==> src/rtl/ps2_pkg.sv <==
// ps2_pkg
// Shared definitions for the PS/2 keyboard receiver:
//   - frame_state_t : states of the serial frame FSM
//   - SC_E0 / SC_F0 : extended and break prefix bytes (scan-code set 2)
//   - SC_* / HID_*  : set-2 scan codes and USB HID usage codes of the mapped keys
//   - map_key()     : translates {ext, scan code} to {hit, HID code}
package ps2_pkg;

   typedef enum logic [1:0] {
      ST_IDLE,
      ST_DATA,
      ST_PARITY,
      ST_STOP
   } frame_state_t;

   localparam logic [7:0] SC_E0 = 8'hE0;
   localparam logic [7:0] SC_F0 = 8'hF0;

   localparam logic [7:0] SC_W      = 8'h1D;
   localparam logic [7:0] SC_A      = 8'h1C;
   localparam logic [7:0] SC_S      = 8'h1B;
   localparam logic [7:0] SC_D      = 8'h23;
   localparam logic [7:0] SC_ENTER  = 8'h5A;
   localparam logic [7:0] SC_X      = 8'h22;
   localparam logic [7:0] SC_ESC    = 8'h76;
   localparam logic [7:0] SC_LSHIFT = 8'h12;
   localparam logic [7:0] SC_UP     = 8'h75;
   localparam logic [7:0] SC_DOWN   = 8'h72;
   localparam logic [7:0] SC_LEFT   = 8'h6B;
   localparam logic [7:0] SC_RIGHT  = 8'h74;

   localparam logic [7:0] HID_W      = 8'h1A;
   localparam logic [7:0] HID_A      = 8'h04;
   localparam logic [7:0] HID_S      = 8'h16;
   localparam logic [7:0] HID_D      = 8'h07;
   localparam logic [7:0] HID_ENTER  = 8'h28;
   localparam logic [7:0] HID_X      = 8'h1B;
   localparam logic [7:0] HID_ESC    = 8'h29;
   localparam logic [7:0] HID_LSHIFT = 8'hE1;
   localparam logic [7:0] HID_UP     = 8'h52;
   localparam logic [7:0] HID_DOWN   = 8'h51;
   localparam logic [7:0] HID_LEFT   = 8'h50;
   localparam logic [7:0] HID_RIGHT  = 8'h4F;

   // Bit 8 of the result flags a mapped key; unmapped codes return all zeros.
   function automatic logic [8:0] map_key(input logic ext, input logic [7:0] code);
      logic [8:0] r;
      r = '0;
      if (ext) begin
         case (code)
            SC_UP:    r = {1'b1, HID_UP};
            SC_DOWN:  r = {1'b1, HID_DOWN};
            SC_LEFT:  r = {1'b1, HID_LEFT};
            SC_RIGHT: r = {1'b1, HID_RIGHT};
            default:  r = '0;
         endcase
      end else begin
         case (code)
            SC_W:      r = {1'b1, HID_W};
            SC_A:      r = {1'b1, HID_A};
            SC_S:      r = {1'b1, HID_S};
            SC_D:      r = {1'b1, HID_D};
            SC_ENTER:  r = {1'b1, HID_ENTER};
            SC_X:      r = {1'b1, HID_X};
            SC_ESC:    r = {1'b1, HID_ESC};
            SC_LSHIFT: r = {1'b1, HID_LSHIFT};
            default:   r = '0;
         endcase
      end
      return r;
   endfunction

endpackage

==> src/rtl/ps2_keycode_rx_sync_filter.sv <==
// ps2_sync_filter
// Two-flop synchronizer, level filter and falling-edge detect for the PS/2 clock pin.
//   Clk   : system clock
//   Reset : synchronous active-low reset (filter comes up at the idle level 1)
//   pin   : raw asynchronous pin
//   fall  : one-cycle pulse when the filtered level goes 1 -> 0
module ps2_sync_filter #(
   parameter int FILTER_LEN = 8
) (
   input  logic Clk,
   input  logic Reset,
   input  logic pin,
   output logic fall
);

   localparam int CW = (FILTER_LEN > 1) ? $clog2(FILTER_LEN) : 1;

   logic          meta;
   logic          sync;
   logic          level;
   logic [CW-1:0] cnt;

   // The filtered level only follows the synchronized pin after FILTER_LEN
   // consecutive samples that disagree with it; any agreeing sample restarts
   // the count, so short glitches never reach the frame logic.
   always_ff @(posedge Clk) begin
      if (!Reset) begin
         meta  <= 1'b1;
         sync  <= 1'b1;
         level <= 1'b1;
         cnt   <= '0;
         fall  <= 1'b0;
      end else begin
         meta <= pin;
         sync <= meta;
         fall <= 1'b0;
         if (sync == level) begin
            cnt <= '0;
         end else if (cnt == CW'(FILTER_LEN - 1)) begin
            level <= sync;
            cnt   <= '0;
            fall  <= level;
         end else begin
            cnt <= cnt + CW'(1);
         end
      end
   end

endmodule

==> src/rtl/ps2_keycode_rx.sv <==
// ps2_keycode_rx
// PS/2 keyboard receiver: frames set-2 scan codes, tracks E0/F0 prefixes and
// keeps the HID code of the most recently pressed mapped key.
//   Clk       : system clock
//   Reset     : synchronous active-low reset
//   PS2_CLK   : keyboard clock pin (asynchronous)
//   PS2_DAT   : keyboard data pin (asynchronous)
//   keycode   : HID code of the held key, 8'h00 when none
//   key_event : one-cycle pulse whenever keycode changes
//   frame_err : one-cycle pulse when a frame is discarded
module ps2_keycode_rx
   import ps2_pkg::*;
#(
   parameter int FILTER_LEN     = 8,
   parameter int TIMEOUT_CYCLES = 50000
) (
   input  logic       Clk,
   input  logic       Reset,
   input  logic       PS2_CLK,
   input  logic       PS2_DAT,
   output logic [7:0] keycode,
   output logic       key_event,
   output logic       frame_err
);

   localparam int TW = $clog2(TIMEOUT_CYCLES + 1);

   frame_state_t  state;
   frame_state_t  state_next;
   logic          fall;
   logic          dat_meta;
   logic          dat;
   logic [2:0]    bit_cnt;
   logic [7:0]    shift;
   logic          par_ok;
   logic [TW-1:0] tcnt;
   logic          timeout;
   logic          start_err;
   logic          stop_bad;
   logic          byte_done;
   logic          byte_valid;
   logic          ext;
   logic          brk;
   logic [8:0]    lookup;

   ps2_sync_filter #(
      .FILTER_LEN (FILTER_LEN)
   ) u_clk_filter (
      .Clk   (Clk),
      .Reset (Reset),
      .pin   (PS2_CLK),
      .fall  (fall)
   );

   // Frame state register.
   always_ff @(posedge Clk) begin
      if (!Reset) begin
         state <= ST_IDLE;
      end else begin
         state <= state_next;
      end
   end

   // Next-state logic; a timeout outranks everything else outside IDLE.
   always_comb begin
      state_next = state;
      if (timeout) begin
         state_next = ST_IDLE;
      end else if (fall) begin
         case (state)
            ST_IDLE:   if (!dat) state_next = ST_DATA;
            ST_DATA:   if (bit_cnt == 3'd7) state_next = ST_PARITY;
            ST_PARITY: state_next = ST_STOP;
            ST_STOP:   state_next = ST_IDLE;
            default:   state_next = ST_IDLE;
         endcase
      end
   end

   // Frame outcome strobes, registered one cycle later as frame_err/byte_valid.
   always_comb begin
      timeout   = 1'b0;
      start_err = 1'b0;
      stop_bad  = 1'b0;
      byte_done = 1'b0;
      if (state != ST_IDLE && !fall && tcnt >= TW'(TIMEOUT_CYCLES - 1)) begin
         timeout = 1'b1;
      end
      if (fall) begin
         case (state)
            ST_IDLE: start_err = dat;
            ST_STOP: begin
               byte_done = dat & par_ok;
               stop_bad  = ~(dat & par_ok);
            end
            default: ;
         endcase
      end
   end

   // Data synchronizer, shift register, parity capture and the saturating
   // idle counter. The shift register is left untouched after the stop bit,
   // so it still holds the accepted byte while byte_valid is high.
   always_ff @(posedge Clk) begin
      if (!Reset) begin
         dat_meta   <= 1'b1;
         dat        <= 1'b1;
         bit_cnt    <= '0;
         shift      <= '0;
         par_ok     <= 1'b0;
         tcnt       <= '0;
         byte_valid <= 1'b0;
         frame_err  <= 1'b0;
      end else begin
         dat_meta   <= PS2_DAT;
         dat        <= dat_meta;
         frame_err  <= start_err | stop_bad | timeout;
         byte_valid <= byte_done;
         if (fall) begin
            tcnt <= '0;
         end else if (tcnt != TW'(TIMEOUT_CYCLES)) begin
            tcnt <= tcnt + TW'(1);
         end
         if (state == ST_IDLE) begin
            bit_cnt <= '0;
         end else if (fall && state == ST_DATA) begin
            shift   <= {dat, shift[7:1]};
            bit_cnt <= bit_cnt + 3'd1;
         end
         if (fall && state == ST_PARITY) begin
            par_ok <= ^{shift, dat};
         end
      end
   end

   assign lookup = map_key(ext, shift);

   // Prefix tracking and key update. A break only releases the key that is
   // currently shown; a make equal to the current code is a typematic repeat
   // and produces no event.
   always_ff @(posedge Clk) begin
      if (!Reset) begin
         ext       <= 1'b0;
         brk       <= 1'b0;
         keycode   <= 8'h00;
         key_event <= 1'b0;
      end else begin
         key_event <= 1'b0;
         if (frame_err) begin
            ext <= 1'b0;
            brk <= 1'b0;
         end else if (byte_valid) begin
            if (shift == SC_E0) begin
               ext <= 1'b1;
            end else if (shift == SC_F0) begin
               brk <= 1'b1;
            end else begin
               ext <= 1'b0;
               brk <= 1'b0;
               if (lookup[8]) begin
                  if (brk) begin
                     if (keycode == lookup[7:0]) begin
                        keycode   <= 8'h00;
                        key_event <= 1'b1;
                     end
                  end else if (keycode != lookup[7:0]) begin
                     keycode   <= lookup[7:0];
                     key_event <= 1'b1;
                  end
               end
            end
         end
      end
   end

endmodule
==> config.mk <==
export PLATFORM = ihp-sg13g2
export DESIGN_NAME = ps2_keycode_rx
export DESIGN_NICKNAME = d
export VERILOG_FILES = /design/src/rtl/ps2_pkg.sv /design/src/rtl/ps2_keycode_rx_sync_filter.sv /design/src/rtl/ps2_keycode_rx.sv
export SDC_FILE = /design/constraint.sdc
export NUM_CORES = 1
export LEC_CHECK = 0
export BUFFER_PORTS_ARGS = -buffer_cell sg13g2_buf_1
export CORE_MARGIN = 20
export CORE_UTILIZATION = 60
export CTS_BUF_LIST = sg13g2_buf_16
export CTS_CLUSTER_DIAMETER = 80
export DETAILED_ROUTE_END_ITERATION = 10
export GPL_TIMING_DRIVEN = 1
export HOLD_SLACK_MARGIN = 0.08
export PLACE_DENSITY_LB_ADDON = 0.3
export SYNTH_ARGS = -nofsm -noshare
export SYNTH_HDL_FRONTEND = slang
export SYNTH_SLANG_ARGS = --single-unit
==> constraint.sdc <==
create_clock -name Clk -period 2.4 [get_ports Clk]
set_input_delay 0.24 -clock Clk [delete_from_list [all_inputs] [get_ports Clk]]
set_output_delay 0.24 -clock Clk [all_outputs]
set_load 0.03 [all_outputs]
==> ihp-sg13g2_excerpts/config.mk <==
# From ihp-sg13g2/config.mk (excerpt)
# A value set with ?= is a default, which the design's own settings replace.
export DONT_USE_CELLS += \
sg13g2_lgcp_1 \
sg13g2_sighold \
sg13g2_slgcp_1 \
sg13g2_dfrbp_2
export IO_PLACER_V ?= Metal2
export IO_PLACER_H ?= Metal3
export CORE_MARGIN ?= 17.5
export PLACE_DENSITY ?= 0.65
export MIN_ROUTING_LAYER    ?= Metal2
export MAX_ROUTING_LAYER    ?= Metal5
==> ihp-sg13g2_excerpts/tech.lef <==
# From ihp-sg13g2/lef/sg13g2_tech.lef (excerpt)
LAYER Metal1
  TYPE ROUTING ;
  DIRECTION HORIZONTAL ;
  PITCH 0.42 ;
  WIDTH 0.16 ;
END Metal1
LAYER Metal2
  TYPE ROUTING ;
  DIRECTION VERTICAL ;
  PITCH 0.48 ;
  WIDTH 0.20 ;
END Metal2
LAYER Metal3
  TYPE ROUTING ;
  DIRECTION HORIZONTAL ;
  PITCH 0.42 ;
  WIDTH 0.20 ;
END Metal3
LAYER Metal4
  TYPE ROUTING ;
  DIRECTION VERTICAL ;
  PITCH 0.48 ;
  WIDTH 0.20 ;
END Metal4
LAYER Metal5
  TYPE ROUTING ;
  DIRECTION HORIZONTAL ;
  PITCH 0.42 ;
  WIDTH 0.20 ;
END Metal5
# From ihp-sg13g2/lef/sg13g2_stdcell.lef (excerpt)
SITE CoreSite
  CLASS CORE ;
  SIZE 0.48 BY 3.78 ;
END CoreSite
==> ihp-sg13g2_excerpts/setRC.tcl <==
# From ihp-sg13g2/setRC.tcl (excerpt)
# kohm/um and pF/um, for estimates until the routed wires are extracted.
set_layer_rc -layer Metal2 -resistance 2.53519E-03 -capacitance 1.69121E-04
set_layer_rc -layer Metal3 -resistance 1.54329E-03 -capacitance 1.82832E-04
set_layer_rc -layer Metal4 -resistance 6.31424E-04 -capacitance 1.66454E-04
set_layer_rc -layer Metal5 -resistance 6.84051E-04 -capacitance 8.57431E-05
set_wire_rc -signal -resistance 2.07259E-03 -capacitance 1.73072E-04
set_wire_rc -clock -resistance 2.48603E-03 -capacitance 1.44812E-04
==> ihp-sg13g2_excerpts/cells.lib <==
/* Parts of the Liberty data used for synthesis and timing (excerpt, values as in the source).
   Cells: for some kinds of gate, the type with the most total area after synthesis of the first
   run. Some cells of the worst setup path after synthesis of the first run are included. Delay
   tables are given for some arcs of that path, cut to the rows and columns near its slews and
   loads. Where several tables fit an arc's edges, the slowest sets its delay; tables that set no
   delay on this path are left out. Everything else is left out. */
/* ihp-sg13g2/lib/sg13g2_stdcell_typ_1p20V_25C.lib */
library (sg13g2_stdcell_typ_1p20V_25C) {
  delay_model : table_lookup;
  capacitive_load_unit (1,pf);
  leakage_power_unit : "1pW";
  time_unit : "1ns";
  voltage_unit : "1V";
  nom_temperature : 25;
  nom_voltage : 1.2;
  operating_conditions (sg13g2_stdcell_typ_1p20V_25C) {
    process : 1;
    temperature : 25;
    voltage : 1.2;
  }
  lu_table_template (TIMING_DELAY_7x7ds1) {
    variable_1 : input_net_transition;
    variable_2 : total_output_net_capacitance;
  }
  cell (sg13g2_and2_1) {
    area : 9.072;
    pin (X) {
      direction : "output";
      function : "(A*B)";
      timing () {
        related_pin : "A";
        timing_sense : positive_unate;
        timing_type : combinational;
        cell_rise (TIMING_DELAY_7x7ds1) {
          index_1 ("0.0186, 0.0966");
          index_2 ("0.001, 0.0234, 0.039");
          values ( \
            "0.0662975, 0.135082, 0.178785", \
            "0.0984872, 0.168245, 0.211872" \
          );
        }
      }
    }
    pin (A) {
      direction : "input";
      capacitance : 0.00254256;
      rise_capacitance : 0.00254437;
      fall_capacitance : 0.00254074;
    }
    pin (B) {
      direction : "input";
      capacitance : 0.00253612;
      rise_capacitance : 0.0025895;
      fall_capacitance : 0.00248274;
    }
  }
  cell (sg13g2_buf_1) {
    area : 7.2576;
    pin (X) {
      direction : "output";
      function : "A";
      timing () {
        related_pin : "A";
        timing_sense : positive_unate;
        timing_type : combinational;
        cell_rise (TIMING_DELAY_7x7ds1) {
          index_1 ("0.0186, 0.0966, 0.174");
          index_2 ("0.001, 0.0234, 0.039");
          values ( \
            "0.0497009, 0.115315, 0.158891", \
            "0.0829743, 0.149228, 0.192875", \
            "0.103788, 0.170779, 0.214343" \
          );
        }
      }
    }
    pin (A) {
      direction : "input";
      capacitance : 0.00226339;
      rise_capacitance : 0.00229273;
      fall_capacitance : 0.00223405;
    }
  }
  cell (sg13g2_dfrbpq_1) {
    area : 48.9888;
    cell_leakage_power : 510.516;
    pin (Q) {
      direction : "output";
      function : "IQ";
    }
    pin (CLK) {
      direction : "input";
      capacitance : 0.00276968;
      rise_capacitance : 0.00296935;
      fall_capacitance : 0.00253673;
    }
    pin (D) {
      direction : "input";
      capacitance : 0.00141962;
      rise_capacitance : 0.00140953;
      fall_capacitance : 0.00142972;
    }
    pin (RESET_B) {
      direction : "input";
      capacitance : 0.00508666;
      rise_capacitance : 0.00509659;
      fall_capacitance : 0.00507838;
    }
    ff (IQ,IQN) {
      clear : "RESET_B'";
      clocked_on : "CLK";
      next_state : "D";
    }
  }
  cell (sg13g2_mux2_1) {
    area : 18.144;
    pin (X) {
      direction : "output";
      function : "(!S*A0)+(S*A1)";
      timing () {
        related_pin : "S";
        timing_sense : negative_unate;
        timing_type : combinational;
        when : "(A0 * !A1)";
        cell_fall (TIMING_DELAY_7x7ds1) {
          index_1 ("0.0186, 0.0966, 0.174");
          index_2 ("0.001, 0.0234");
          values ( \
            "0.138607, 0.204684", \
            "0.171992, 0.237997", \
            "0.193266, 0.259153" \
          );
        }
      }
    }
    pin (A0) {
      direction : "input";
      capacitance : 0.00278055;
      rise_capacitance : 0.00282301;
      fall_capacitance : 0.00273808;
    }
    pin (A1) {
      direction : "input";
      capacitance : 0.00288461;
      rise_capacitance : 0.0029269;
      fall_capacitance : 0.00284232;
    }
    pin (S) {
      direction : "input";
      capacitance : 0.00505031;
      rise_capacitance : 0.00509659;
      fall_capacitance : 0.00500403;
    }
  }
  cell (sg13g2_nand2_1) {
    area : 7.2576;
    cell_leakage_power : 81.2456;
    pin (Y) {
      direction : "output";
      function : "!(A*B)";
    }
    pin (A) {
      direction : "input";
      capacitance : 0.00288593;
      rise_capacitance : 0.00292764;
      fall_capacitance : 0.00284422;
    }
    pin (B) {
      direction : "input";
      capacitance : 0.00297812;
      rise_capacitance : 0.00309603;
      fall_capacitance : 0.0028602;
    }
  }
  cell (sg13g2_nor2_1) {
    area : 7.2576;
    cell_leakage_power : 82.9235;
    pin (Y) {
      direction : "output";
      function : "!(A+B)";
    }
    pin (A) {
      direction : "input";
      capacitance : 0.00304068;
      rise_capacitance : 0.00301218;
      fall_capacitance : 0.00306918;
    }
    pin (B) {
      direction : "input";
      capacitance : 0.00291906;
      rise_capacitance : 0.00299277;
      fall_capacitance : 0.00284534;
    }
  }
  cell (sg13g2_o21ai_1) {
    area : 9.072;
    pin (Y) {
      direction : "output";
      function : "!((A1+A2)*B1)";
      timing () {
        related_pin : "A2";
        timing_sense : negative_unate;
        timing_type : combinational;
        cell_rise (TIMING_DELAY_7x7ds1) {
          index_1 ("0.0186, 0.0966");
          index_2 ("0.001, 0.0234");
          values ( \
            "0.0584838, 0.216364", \
            "0.0878974, 0.251992" \
          );
        }
      }
    }
    pin (A1) {
      direction : "input";
      capacitance : 0.00337155;
      rise_capacitance : 0.00346418;
      fall_capacitance : 0.00327892;
    }
    pin (A2) {
      direction : "input";
      capacitance : 0.0033406;
      rise_capacitance : 0.00352754;
      fall_capacitance : 0.00315366;
    }
    pin (B1) {
      direction : "input";
      capacitance : 0.00320963;
      rise_capacitance : 0.00329962;
      fall_capacitance : 0.00311964;
    }
  }
}
# After elaboration in Yosys (flattened, before gate mapping)

Cells that the tools add are included.
W data, S select, Z words.

Input port bits: 4
Bits in registers: 52
Output and inout port bits: 10
Word-level logic and storage cells: 105

Reduce and logical (&&, ||, !) cells: 23
Equal/unequal tests: 27
Bitwise logic cells: 13
Add/subtract/negate cells: 3
Muxes and demuxes: 20
Order comparisons: 1

Operators with widths:

| kind                    | count |
|---|---|
| $pmux W9 S8             | 1 |
| $eq A8 B7 Y1 const B    | 6 |
| $pmux W9 S4             | 1 |
| $eq A8 B5 Y1 const B    | 4 |
| $mux W8                 | 3 |
| $add A16 B1 Y16 const B | 1 |
| $eq A8 B6 Y1 const B    | 2 |
| $eq A8 B8 Y1 const B    | 2 |
| $ge A16 B16 Y1 const B  | 1 |
| $ne A16 B16 Y1 const B  | 1 |
| $mux W1                 | 11 |
| $not A1 Y1              | 10 |
| $mux W9                 | 1 |
| $reduce_xor A9 Y1       | 1 |
| $eq A8 B8 Y1            | 1 |
| $ne A8 B8 Y1            | 1 |
| $pmux W2 S4             | 1 |
| $reduce_and A2 Y1       | 4 |
| $reduce_or A2 Y1        | 4 |
| $reduce_and A7 Y1       | 1 |
| $add A3 B1 Y3 const B   | 2 |
| $eq A3 B3 Y1 const B    | 2 |
| $ne A2 B2 Y1 const B    | 3 |
| $reduce_and A3 Y1       | 2 |
| other kinds (13)        | 21 |

# Longest topological paths before layout

Gate-level depths: netlist of the first run.

Depth in word-level cells: 6
Depth in mapped cells: 11
Gate-level depth less buffers: 8

# Modules after synthesis

Synthesis of the first run repeated with hierarchy kept, for this count alone.

Cells, all modules: 373
Area, all modules: 5689.5 µm²

By module, submodules not included:

| module          | seq. area each (µm²) | instances | cells an instance | area an instance (µm²) |
|---|---|---|---|---|
| ps2_keycode_rx  | 2204.5               | 1         | 349               | 5185.1 |
| ps2_sync_filter | 342.9                | 1         | 24                | 504.4 |

# Worst setup path before layout of the first run

No wires, ideal clock.

Path type: register -> register
Start point: register shift[5]
End point: register keycode[4]
Buffers on the path: 3
Arrival: 1.612 ns
Library setup time: 0.122 ns
Period minus slack after synthesis: 1.733 ns
Data required time: 2.278 ns
Cell stages (with the launch flop): 12
Path slack: 0.667 ns
Cells stage by stage: dfrbpq_1 > buf_4 > and2_1 > buf_1 > nand3_1 > o21ai_1 > mux2_1 > nor4_2 > nand4_1 > mux2_1 > buf_8 > mux2_1

Longest elaborated chain between the ends: 6
Elaborated cells on any way between the ends: 26
Those cells by class: eq/ne (17); mux (5); bitwise (2); reduce/logical (2)

RTL lines:

| element                                                                    | line                                         | source |
|---|---|---|
| start, declared                                                            | ps2_keycode_rx.sv:34                         | `logic [7:0] shift;` |
| start signal, assigned                                                     | ps2_keycode_rx.sv:127                        | `shift <= {dat, shift[7:1]};` |
| $eq A8 B5 Y1 (tied with other cells)                                       | ps2_pkg.sv:58                                | `case (code)` |
| $pmux W9 S8 / $pmux W9 S4 (equally long branches)                          | ps2_pkg.sv:58, ps2_pkg.sv:50                 |  |
| $mux W9                                                                    | ps2_pkg.sv:49                                | `if (ext) begin` |
| $eq A8 B8 Y1 / $ne A8 B8 Y1 (equally long branches)                        | ps2_keycode_rx.sv:162, ps2_keycode_rx.sv:166 |  |
| $ne A2 B1 Y1 (no source line) / $reduce_bool A2 Y1 (equally long branches) | --                                           |  |
| $reduce_and A7 Y1 (no source line)                                         | --                                           |  |
| end signal, assigned                                                       | ps2_keycode_rx.sv:167                        | `keycode <= lookup[7:0];` |
| end, declared                                                              | ps2_keycode_rx.sv:21                         | `output logic [7:0] keycode,` |

Several ways; a longest one is shown, not always the timed one. The select of a mux whose other input is x is not followed.
A chain may end at the register's enable or synchronous reset.

# Worst setup path after layout of the first run

Start point: register shift[4]
End point: register keycode[7]

The elaborated chain is that of the path after synthesis.

# The excerpt's cells in the synthesized netlist of the first run

Cells by type:

| library cell     | count | area (µm²) |
|---|---|---|
| dfrbpq_1         | 52    | 2547.4 |
| nor2_1           | 50    | 362.9 |
| nand2_1          | 41    | 297.6 |
| mux2_1           | 15    | 272.2 |
| o21ai_1          | 16    | 145.2 |
| and2_1           | 15    | 136.1 |
| buf_1            | 9     | 65.3 |
| other types (30) | 187   | 2080.8 |
| total            | 385   | 5907.3 |

# Worst setup path after synthesis of the first run, arc by arc

No wires, ideal clock.

Path type: register -> register
Launch clock arrival: 0.0000 ns

Arc by arc:

| library cell | pins     | edges        | input transition (ns) | fanout | load capacitance (pF) | arc delay (ns) | output arrival (ns) |
|---|---|---|---|---|---|---|---|
| dfrbpq_1     | CLK to Q | rise to rise | 0.0000                | 2      | 0.0062                | 0.1623         | 0.1623 |
| buf_4        | A to X   | rise to rise | 0.0369                | 10     | 0.0306                | 0.1050         | 0.2673 |
| and2_1       | A to X   | rise to rise | 0.0479                | 1      | 0.0023                | 0.0824         | 0.3497 |
| buf_1        | A to X   | rise to rise | 0.0247                | 7      | 0.0211                | 0.1111         | 0.4608 |
| nand3_1      | B to Y   | rise to fall | 0.0944                | 1      | 0.0032                | 0.0924         | 0.5531 |
| o21ai_1      | A2 to Y  | fall to rise | 0.0678                | 2      | 0.0081                | 0.1282         | 0.6814 |
| mux2_1       | S to X   | rise to fall | 0.1205                | 1      | 0.0058                | 0.1928         | 0.8741 |
| nor4_2       | A to Y   | fall to rise | 0.0438                | 1      | 0.0031                | 0.1322         | 1.0063 |
| nand4_1      | D to Y   | rise to fall | 0.0953                | 2      | 0.0101                | 0.1817         | 1.1880 |
| mux2_1       | S to X   | fall to rise | 0.1497                | 1      | 0.0087                | 0.1869         | 1.3750 |
| buf_8        | A to X   | rise to rise | 0.0560                | 8      | 0.0408                | 0.0897         | 1.4647 |
| mux2_1       | S to X   | rise to fall | 0.0351                | 1      | 0.0014                | 0.1470         | 1.6116 |

Arrival: 1.6116 ns
Data required time: 2.2781 ns
Path slack: 0.6665 ns

==> impl_metrics.ini, run 1 <==
[worst_setup_path]
critPathKind = reg -> reg
cp.required_ns = 2.44
slowest_delay_ns = 0.32
cp_max_fo = 8
arrival_ns = 2.13
startpoint_type = flip-flop
cp-end-kind = flip-flop
crit_chain = buf_2, nor2b_1, a22oi_1, o21ai_1, mux2_1, nor4_2, nand4_1, mux2_1, mux2_1
crit_slowest_cell = mux2_1
critPathMostFrequentCell = mux2_1

[logic_synthesis]
synth_top_area_cell = dfrbpq_1
syn_area_per_cell_sq_um = 15.34
netlist_area_sq_um = 5908
synth.distinct_cells = 37
synth_top_area_share = 0.4312
synth.area.top_cells = dfrbpq_1, nor2_1, nand2_1
seq_area_frac_synth = 0.4312
ys_ff_latch = 52
yosysWarnings = 1
synth_cells = 385

[route]
metal3_length_um = 3713
drt_pass1_iterations = 4
wl_metal2_um = 5211
wl_metal4_um = 484
vias = 2727
finalWirelength_um = 9419
drcViolationCount = 0
viasPerCell = 5.877
drt_iter0_drc = 135
ant_nets = 0
wire_per_inst_um = 20.30

[power_and_ir_drop]
switchingPower_w = 0.0002700
clkPwrFrac = 0.396
peakVddDrop_uv = 4162
leakage_nw = 199.9
p_int_w = 0.001733
p_per_area_nw_per_um2 = 298.8
p_sw_frac = 0.1348
seqPwrFrac = 0.589
p_comb_frac = 0.016

[cells_and_area]
instances_no_fill = 464
layout-drive-gt1-share = 0.03879
fill_cells = 431
seq_area_sq_um = 2547
finalNetCount = 466
antenna_cells = 0
area_growth_pct = 13.48
multi_input_area_sq_um = 3012
layout_common_cells = dfrbpq_1, tiehi, nor2_1, nand2_1, buf_1

[place]
pre_cts_slack_ns = 0.3569
port_buffers = 13
place_inst = 451
place.gp.congestion = 0.4693
dp_hpwl_um = 7142

[cts]
cts_made_buffers = 9
cts-htree-levels = 3
ctsResizeCount = 0
cts.sinks = 52
cts_setup_buffers = 0
clkTransAtPathRegs_ns = 0.02
cts_tree = done
postCtsHoldBufs = 0
clk_path_buf_depth = 2
cts_root_buf = buf_16
clk_latency_ns = 0.16

[timing]
hold_viol = 0
rsz0062_at_grt = false
tightest_slew_ns = 0.2611
finClkSkew_ns = 0.004001
fin_setup_tns_ns = 0
slew_headroom = 0.8959
finalCritPeriodShare = 0.8691
setup-violations-final = 0
period_needed_ns = 2.086
fmax_mhz = 479.4
setup_ws_ns = 0.3142
drv_fanout = 0
slew_viol_final = 0

[global_routing]
grt_use_total = 0.06884
overflow = 0
grt_pass1_wl_um = 15600
grt_pass1_vias = 2655
antenna_found_initial = 0
grt_max_degree = 9

[floorplan]
fp.coreArea_sq_um = 9344
start_util = 0.6322
chipHeight_um = 139.2
n_tap_cell = 0
die-area_sq_um = 19380
io_pins = 14
die_x_um = 139.2
rows = 25

[worst_hold_path]
hold_class = in -> reg

[run_status]
status = complete, no violations

[flow_run]
maxCapViolCount = 0
## cells in the mapped netlist, drive strengths merged
library cell / n
a221oi: 3
nand2b: 15
nand2: 41
nor3: 13
xnor2: 18
a21o: 2
dfrbpq: 52
and4: 4
nand3b: 4
nand4: 7
or4: 4
a21oi: 25
or3: 3
tiehi: 1
buf: 19
nor4: 9
and3: 6
nand3: 10
nor2b: 14
nor2: 52
and2: 15
or2: 2
a22oi: 9
mux2: 15
xor2: 10
inv: 16
o21ai: 16
## power by group through the flow
stage                     registers (W)  logic (W)  clock network [W]
final                           0.00118  0.0000312           0.000792
after global routing            0.00118  0.0000361           0.000838
after CTS                       0.00118  0.0000300           0.000810
after detailed placement        0.00119  0.0000296                  0
after global placement          0.00119  0.0000291                  0
after floorplan                 0.00119  0.0000237                  0
## flip-flops by register name, indices dropped and copies added, names as in the netlist, 2 cells and up
signal	cells
u_clk_filter.cnt	3
tcnt	16
keycode	8
bit_cnt	3
shift	8
state	2
## kinds of logic (layout without fill, tap and decap cells)
logic type	after synthesis	after routing	synth area share
AND/OR/NAND/NOR	199	199	0.3028
XOR/XNOR	28	28	0.06880
multiplexers	15	15	0.04607
buffers and inverters	35	63	0.05774
AO/OA/AOI/OAI	55	55	0.09209
other	1	52	0.001229
flip-flops	52	52	0.4312
## critical path, delay by kind of cell, from the launching register on
family	cells	cell delay [ns]
simple gates	3	0.55
mux	3	0.73
flops	1	0.23
buf+inv	1	0.17
compound gates	2	0.28
## layer usage
metal   GRT usage  share of wire
Metal3    0.09909           0.39
Metal5          0         0.0011
Metal2     0.1866           0.55
Metal4  0.0009620          0.051
## final timing paths
kind                           startpoint                           end  slack [ns]  depth (start not counted)
min                               PS2_DAT           dat_meta$_SDFF_PN1_        0.23                          2
max                 shift[4]$_SDFFE_PN0P_       keycode[7]$_SDFFE_PN0P_        0.31                          9
min reg2reg  u_clk_filter.sync$_SDFF_PN1_  u_clk_filter.fall$_SDFF_PP0_        0.28                          1
max reg2reg         shift[4]$_SDFFE_PN0P_       keycode[7]$_SDFFE_PN0P_        0.31                          9
## metrics by stage
step	hold WS [ns]	total power (W)	util	cell area, sq um
6_report	0.2307	0.002003	0.7175	6704
4_1_cts	0.2192	0.002019	0.7175	6704
3_3_place_gp	0.2543	0.001217	0.6715	6274
5_1_grt	0.2210	0.002053	0.7175	6704
2_1_floorplan	0.2526	0.001210	-	6278
3_5_place_dp	0.2742	0.001218	0.6715	6274
## final cells by class
| cell class | count | area share |
|---|---|---|
| clock buffers | 9 | 0.06089 |
| clock inverters | 4 | 0.003248 |
| inverters | 16 | 0.01326 |
| multi-input cells | 297 | 0.4493 |
| flip-flops and latches | 52 | 0.3800 |
| tie cells | 52 | 0.05629 |
| repair buffers | 34 | 0.03708 |
(Power assumes the default switching activity.)
==> run 2, diff against run 1 <==
--- a/config.mk
+++ b/config.mk
@@ -8,12 +8,13 @@
 export BUFFER_PORTS_ARGS = -buffer_cell sg13g2_buf_1
 export CORE_MARGIN = 20
 export CORE_UTILIZATION = 60
-export CTS_BUF_LIST = sg13g2_buf_16
+export CTS_BUF_LIST = sg13g2_buf_8
 export CTS_CLUSTER_DIAMETER = 80
 export DETAILED_ROUTE_END_ITERATION = 10
 export GPL_TIMING_DRIVEN = 1
 export HOLD_SLACK_MARGIN = 0.08
 export PLACE_DENSITY_LB_ADDON = 0.3
+export RECOVER_POWER = 100
 export SYNTH_ARGS = -nofsm -noshare
 export SYNTH_HDL_FRONTEND = slang
 export SYNTH_SLANG_ARGS = --single-unit
==> run 2 against run 1 <==
Compared with the run above: critical path depth stayed put; combinational power barely moved; sequential power barely moved; clock-buffer cell count did not move; highest routed layer unchanged; clock power is 38% lower; critical path type unchanged; critical endpoint unchanged.
==> impl_metrics.ini, run 2 (synthesis gave the netlist of run 1 again) <==
[cts]
cts_setup_buffers = 0
ctsResizeCount = 0
postCtsHoldBufs = 0
clk_path_buf_depth = 2
cts_root_buf = buf_8
cts_tree = done
cts-htree-levels = 3
clkTransAtPathRegs_ns = 0.03
clk_latency_ns = 0.18
cts_made_buffers = 9
cts.sinks = 52

[worst_setup_path]
worstReg2RegStart = shift[4]$_SDFFE_PN0P_
slowest_delay_ns = 0.33
cp-end-kind = flip-flop
arrival_ns = 2.15
path_delay_family = multiplexers
cp.required_ns = 2.46
critPathBufInv = 1
startpoint = shift[4]$_SDFFE_PN0P_
crit_chain = buf_2, nor2b_1, a22oi_1, o21ai_1, mux2_1, nor4_2, nand4_1, mux2_1, mux2_1
startpoint_type = flip-flop
reg2reg_depth = 9
cp_max_fo = 8
crit_slowest_cell = mux2_1
critPathMostFrequentCell = mux2_1
cp.depth = 9
critPathKind = reg -> reg

[worst_hold_path]
min_path_cells = 2
hold_class = in -> reg
min_from = PS2_DAT

[power_and_ir_drop]
report.power.total_w = 0.001696
leakage_nw = 203.6
peakVddDrop_uv = 4330
p_per_area_nw_per_um2 = 260.7

[timing]
drv_fanout = 0
rsz0062_at_grt = false
period_needed_ns = 2.093
finalCritPeriodShare = 0.8720
tightest_slew_ns = 0.2477
finClkSkew_ns = 0.003895
fmax_mhz = 477.8
setup-violations-final = 0
slew_headroom = 0.9012
fin_setup_tns_ns = 0
slew_viol_final = 0
hold_viol = 0

[floorplan]
rows = 25
chipHeight_um = 139.2
start_util = 0.6322
fp.coreArea_sq_um = 9344
die_x_um = 139.2
die-area_sq_um = 19380
n_tap_cell = 0
io_pins = 14

[flow_run]
maxCapViolCount = 0

[global_routing]
overflow = 0
grt_pass1_vias = 2637
grt_max_degree = 9
grt_pass1_wl_um = 15110
grt_use_total = 0.06677
antenna_found_initial = 0

[place]
dp_hpwl_um = 7142
port_buffers = 13
place.gp.congestion = 0.4693

[cells_and_area]
fill_cells = 458
area_growth_pct = 10.17
largestRegisters = tcnt x16, keycode x8, shift x8
largest_reg_flops = 16
layout_common_cells = dfrbpq_1, tiehi, nor2_1, nand2_1, buf_1
multi_input_area_sq_um = 3012
top_register = tcnt
antenna_cells = 0
finalNetCount = 466
layout-drive-gt1-share = 0.03879
seq_area_sq_um = 2547

[route]
drt_iter0_drc = 108
vias = 2732
finalWirelength_um = 9158
drt_pass1_iterations = 4
ant_nets = 0
viasPerCell = 5.888
wire_per_inst_um = 19.74
drcViolationCount = 0

[run_status]
status = complete, no violations
run 2: worst paths after layout:
kind	end	slack, ns
setup / recovery	keycode[7]$_SDFFE_PN0P_	0.31
hold / removal	dat_meta$_SDFF_PN1_	0.21
setup reg to reg	keycode[7]$_SDFFE_PN0P_	0.31
hold reg to reg	u_clk_filter.fall$_SDFF_PP0_	0.28
run 2: final cells by class:
type	instances	area share
multi-input combinational	297	0.4628
tie	52	0.05799
sequential	52	0.3914
clock inverter	4	0.003345
timing repair buffer	34	0.03819
clock buffer	9	0.03262
inverter	16	0.01366
run 2: stage by stage:
stage	worst slack, ns	utilization	cell area [sq um]	std cells	hold WS [ns]
final	0.3072	0.6965	6508	464	0.2139
after CTS	0.3324	0.6965	6508	464	0.2053
after floorplan	0.6665	-	6278	436	0.2526
after global routing	0.1831	0.6965	6508	464	0.2036
after global placement	0.4267	0.6715	6274	451	0.2543
after detailed placement	0.3569	0.6715	6274	451	0.2742
run 2: report_power, final:
| part | total [W] | internal, W | switching (W) |
|---|---|---|---|
| registers | 0.00118 | 0.00117 | 0.00000451 |
| logic | 0.0000311 | 0.00000861 | 0.0000224 |
| clock network | 0.000488 | 0.000281 | 0.000207 |
| total | 0.00170 | 0.00146 | 0.000234 |
run 2: per-layer routing:
metal   track usage  wire, um  vias up
Metal5            0         6        -
Metal4     0.002405       364        2
Metal3      0.09982      3754       86
Metal2       0.1746      5032     1194
Metal1            -         -     1450
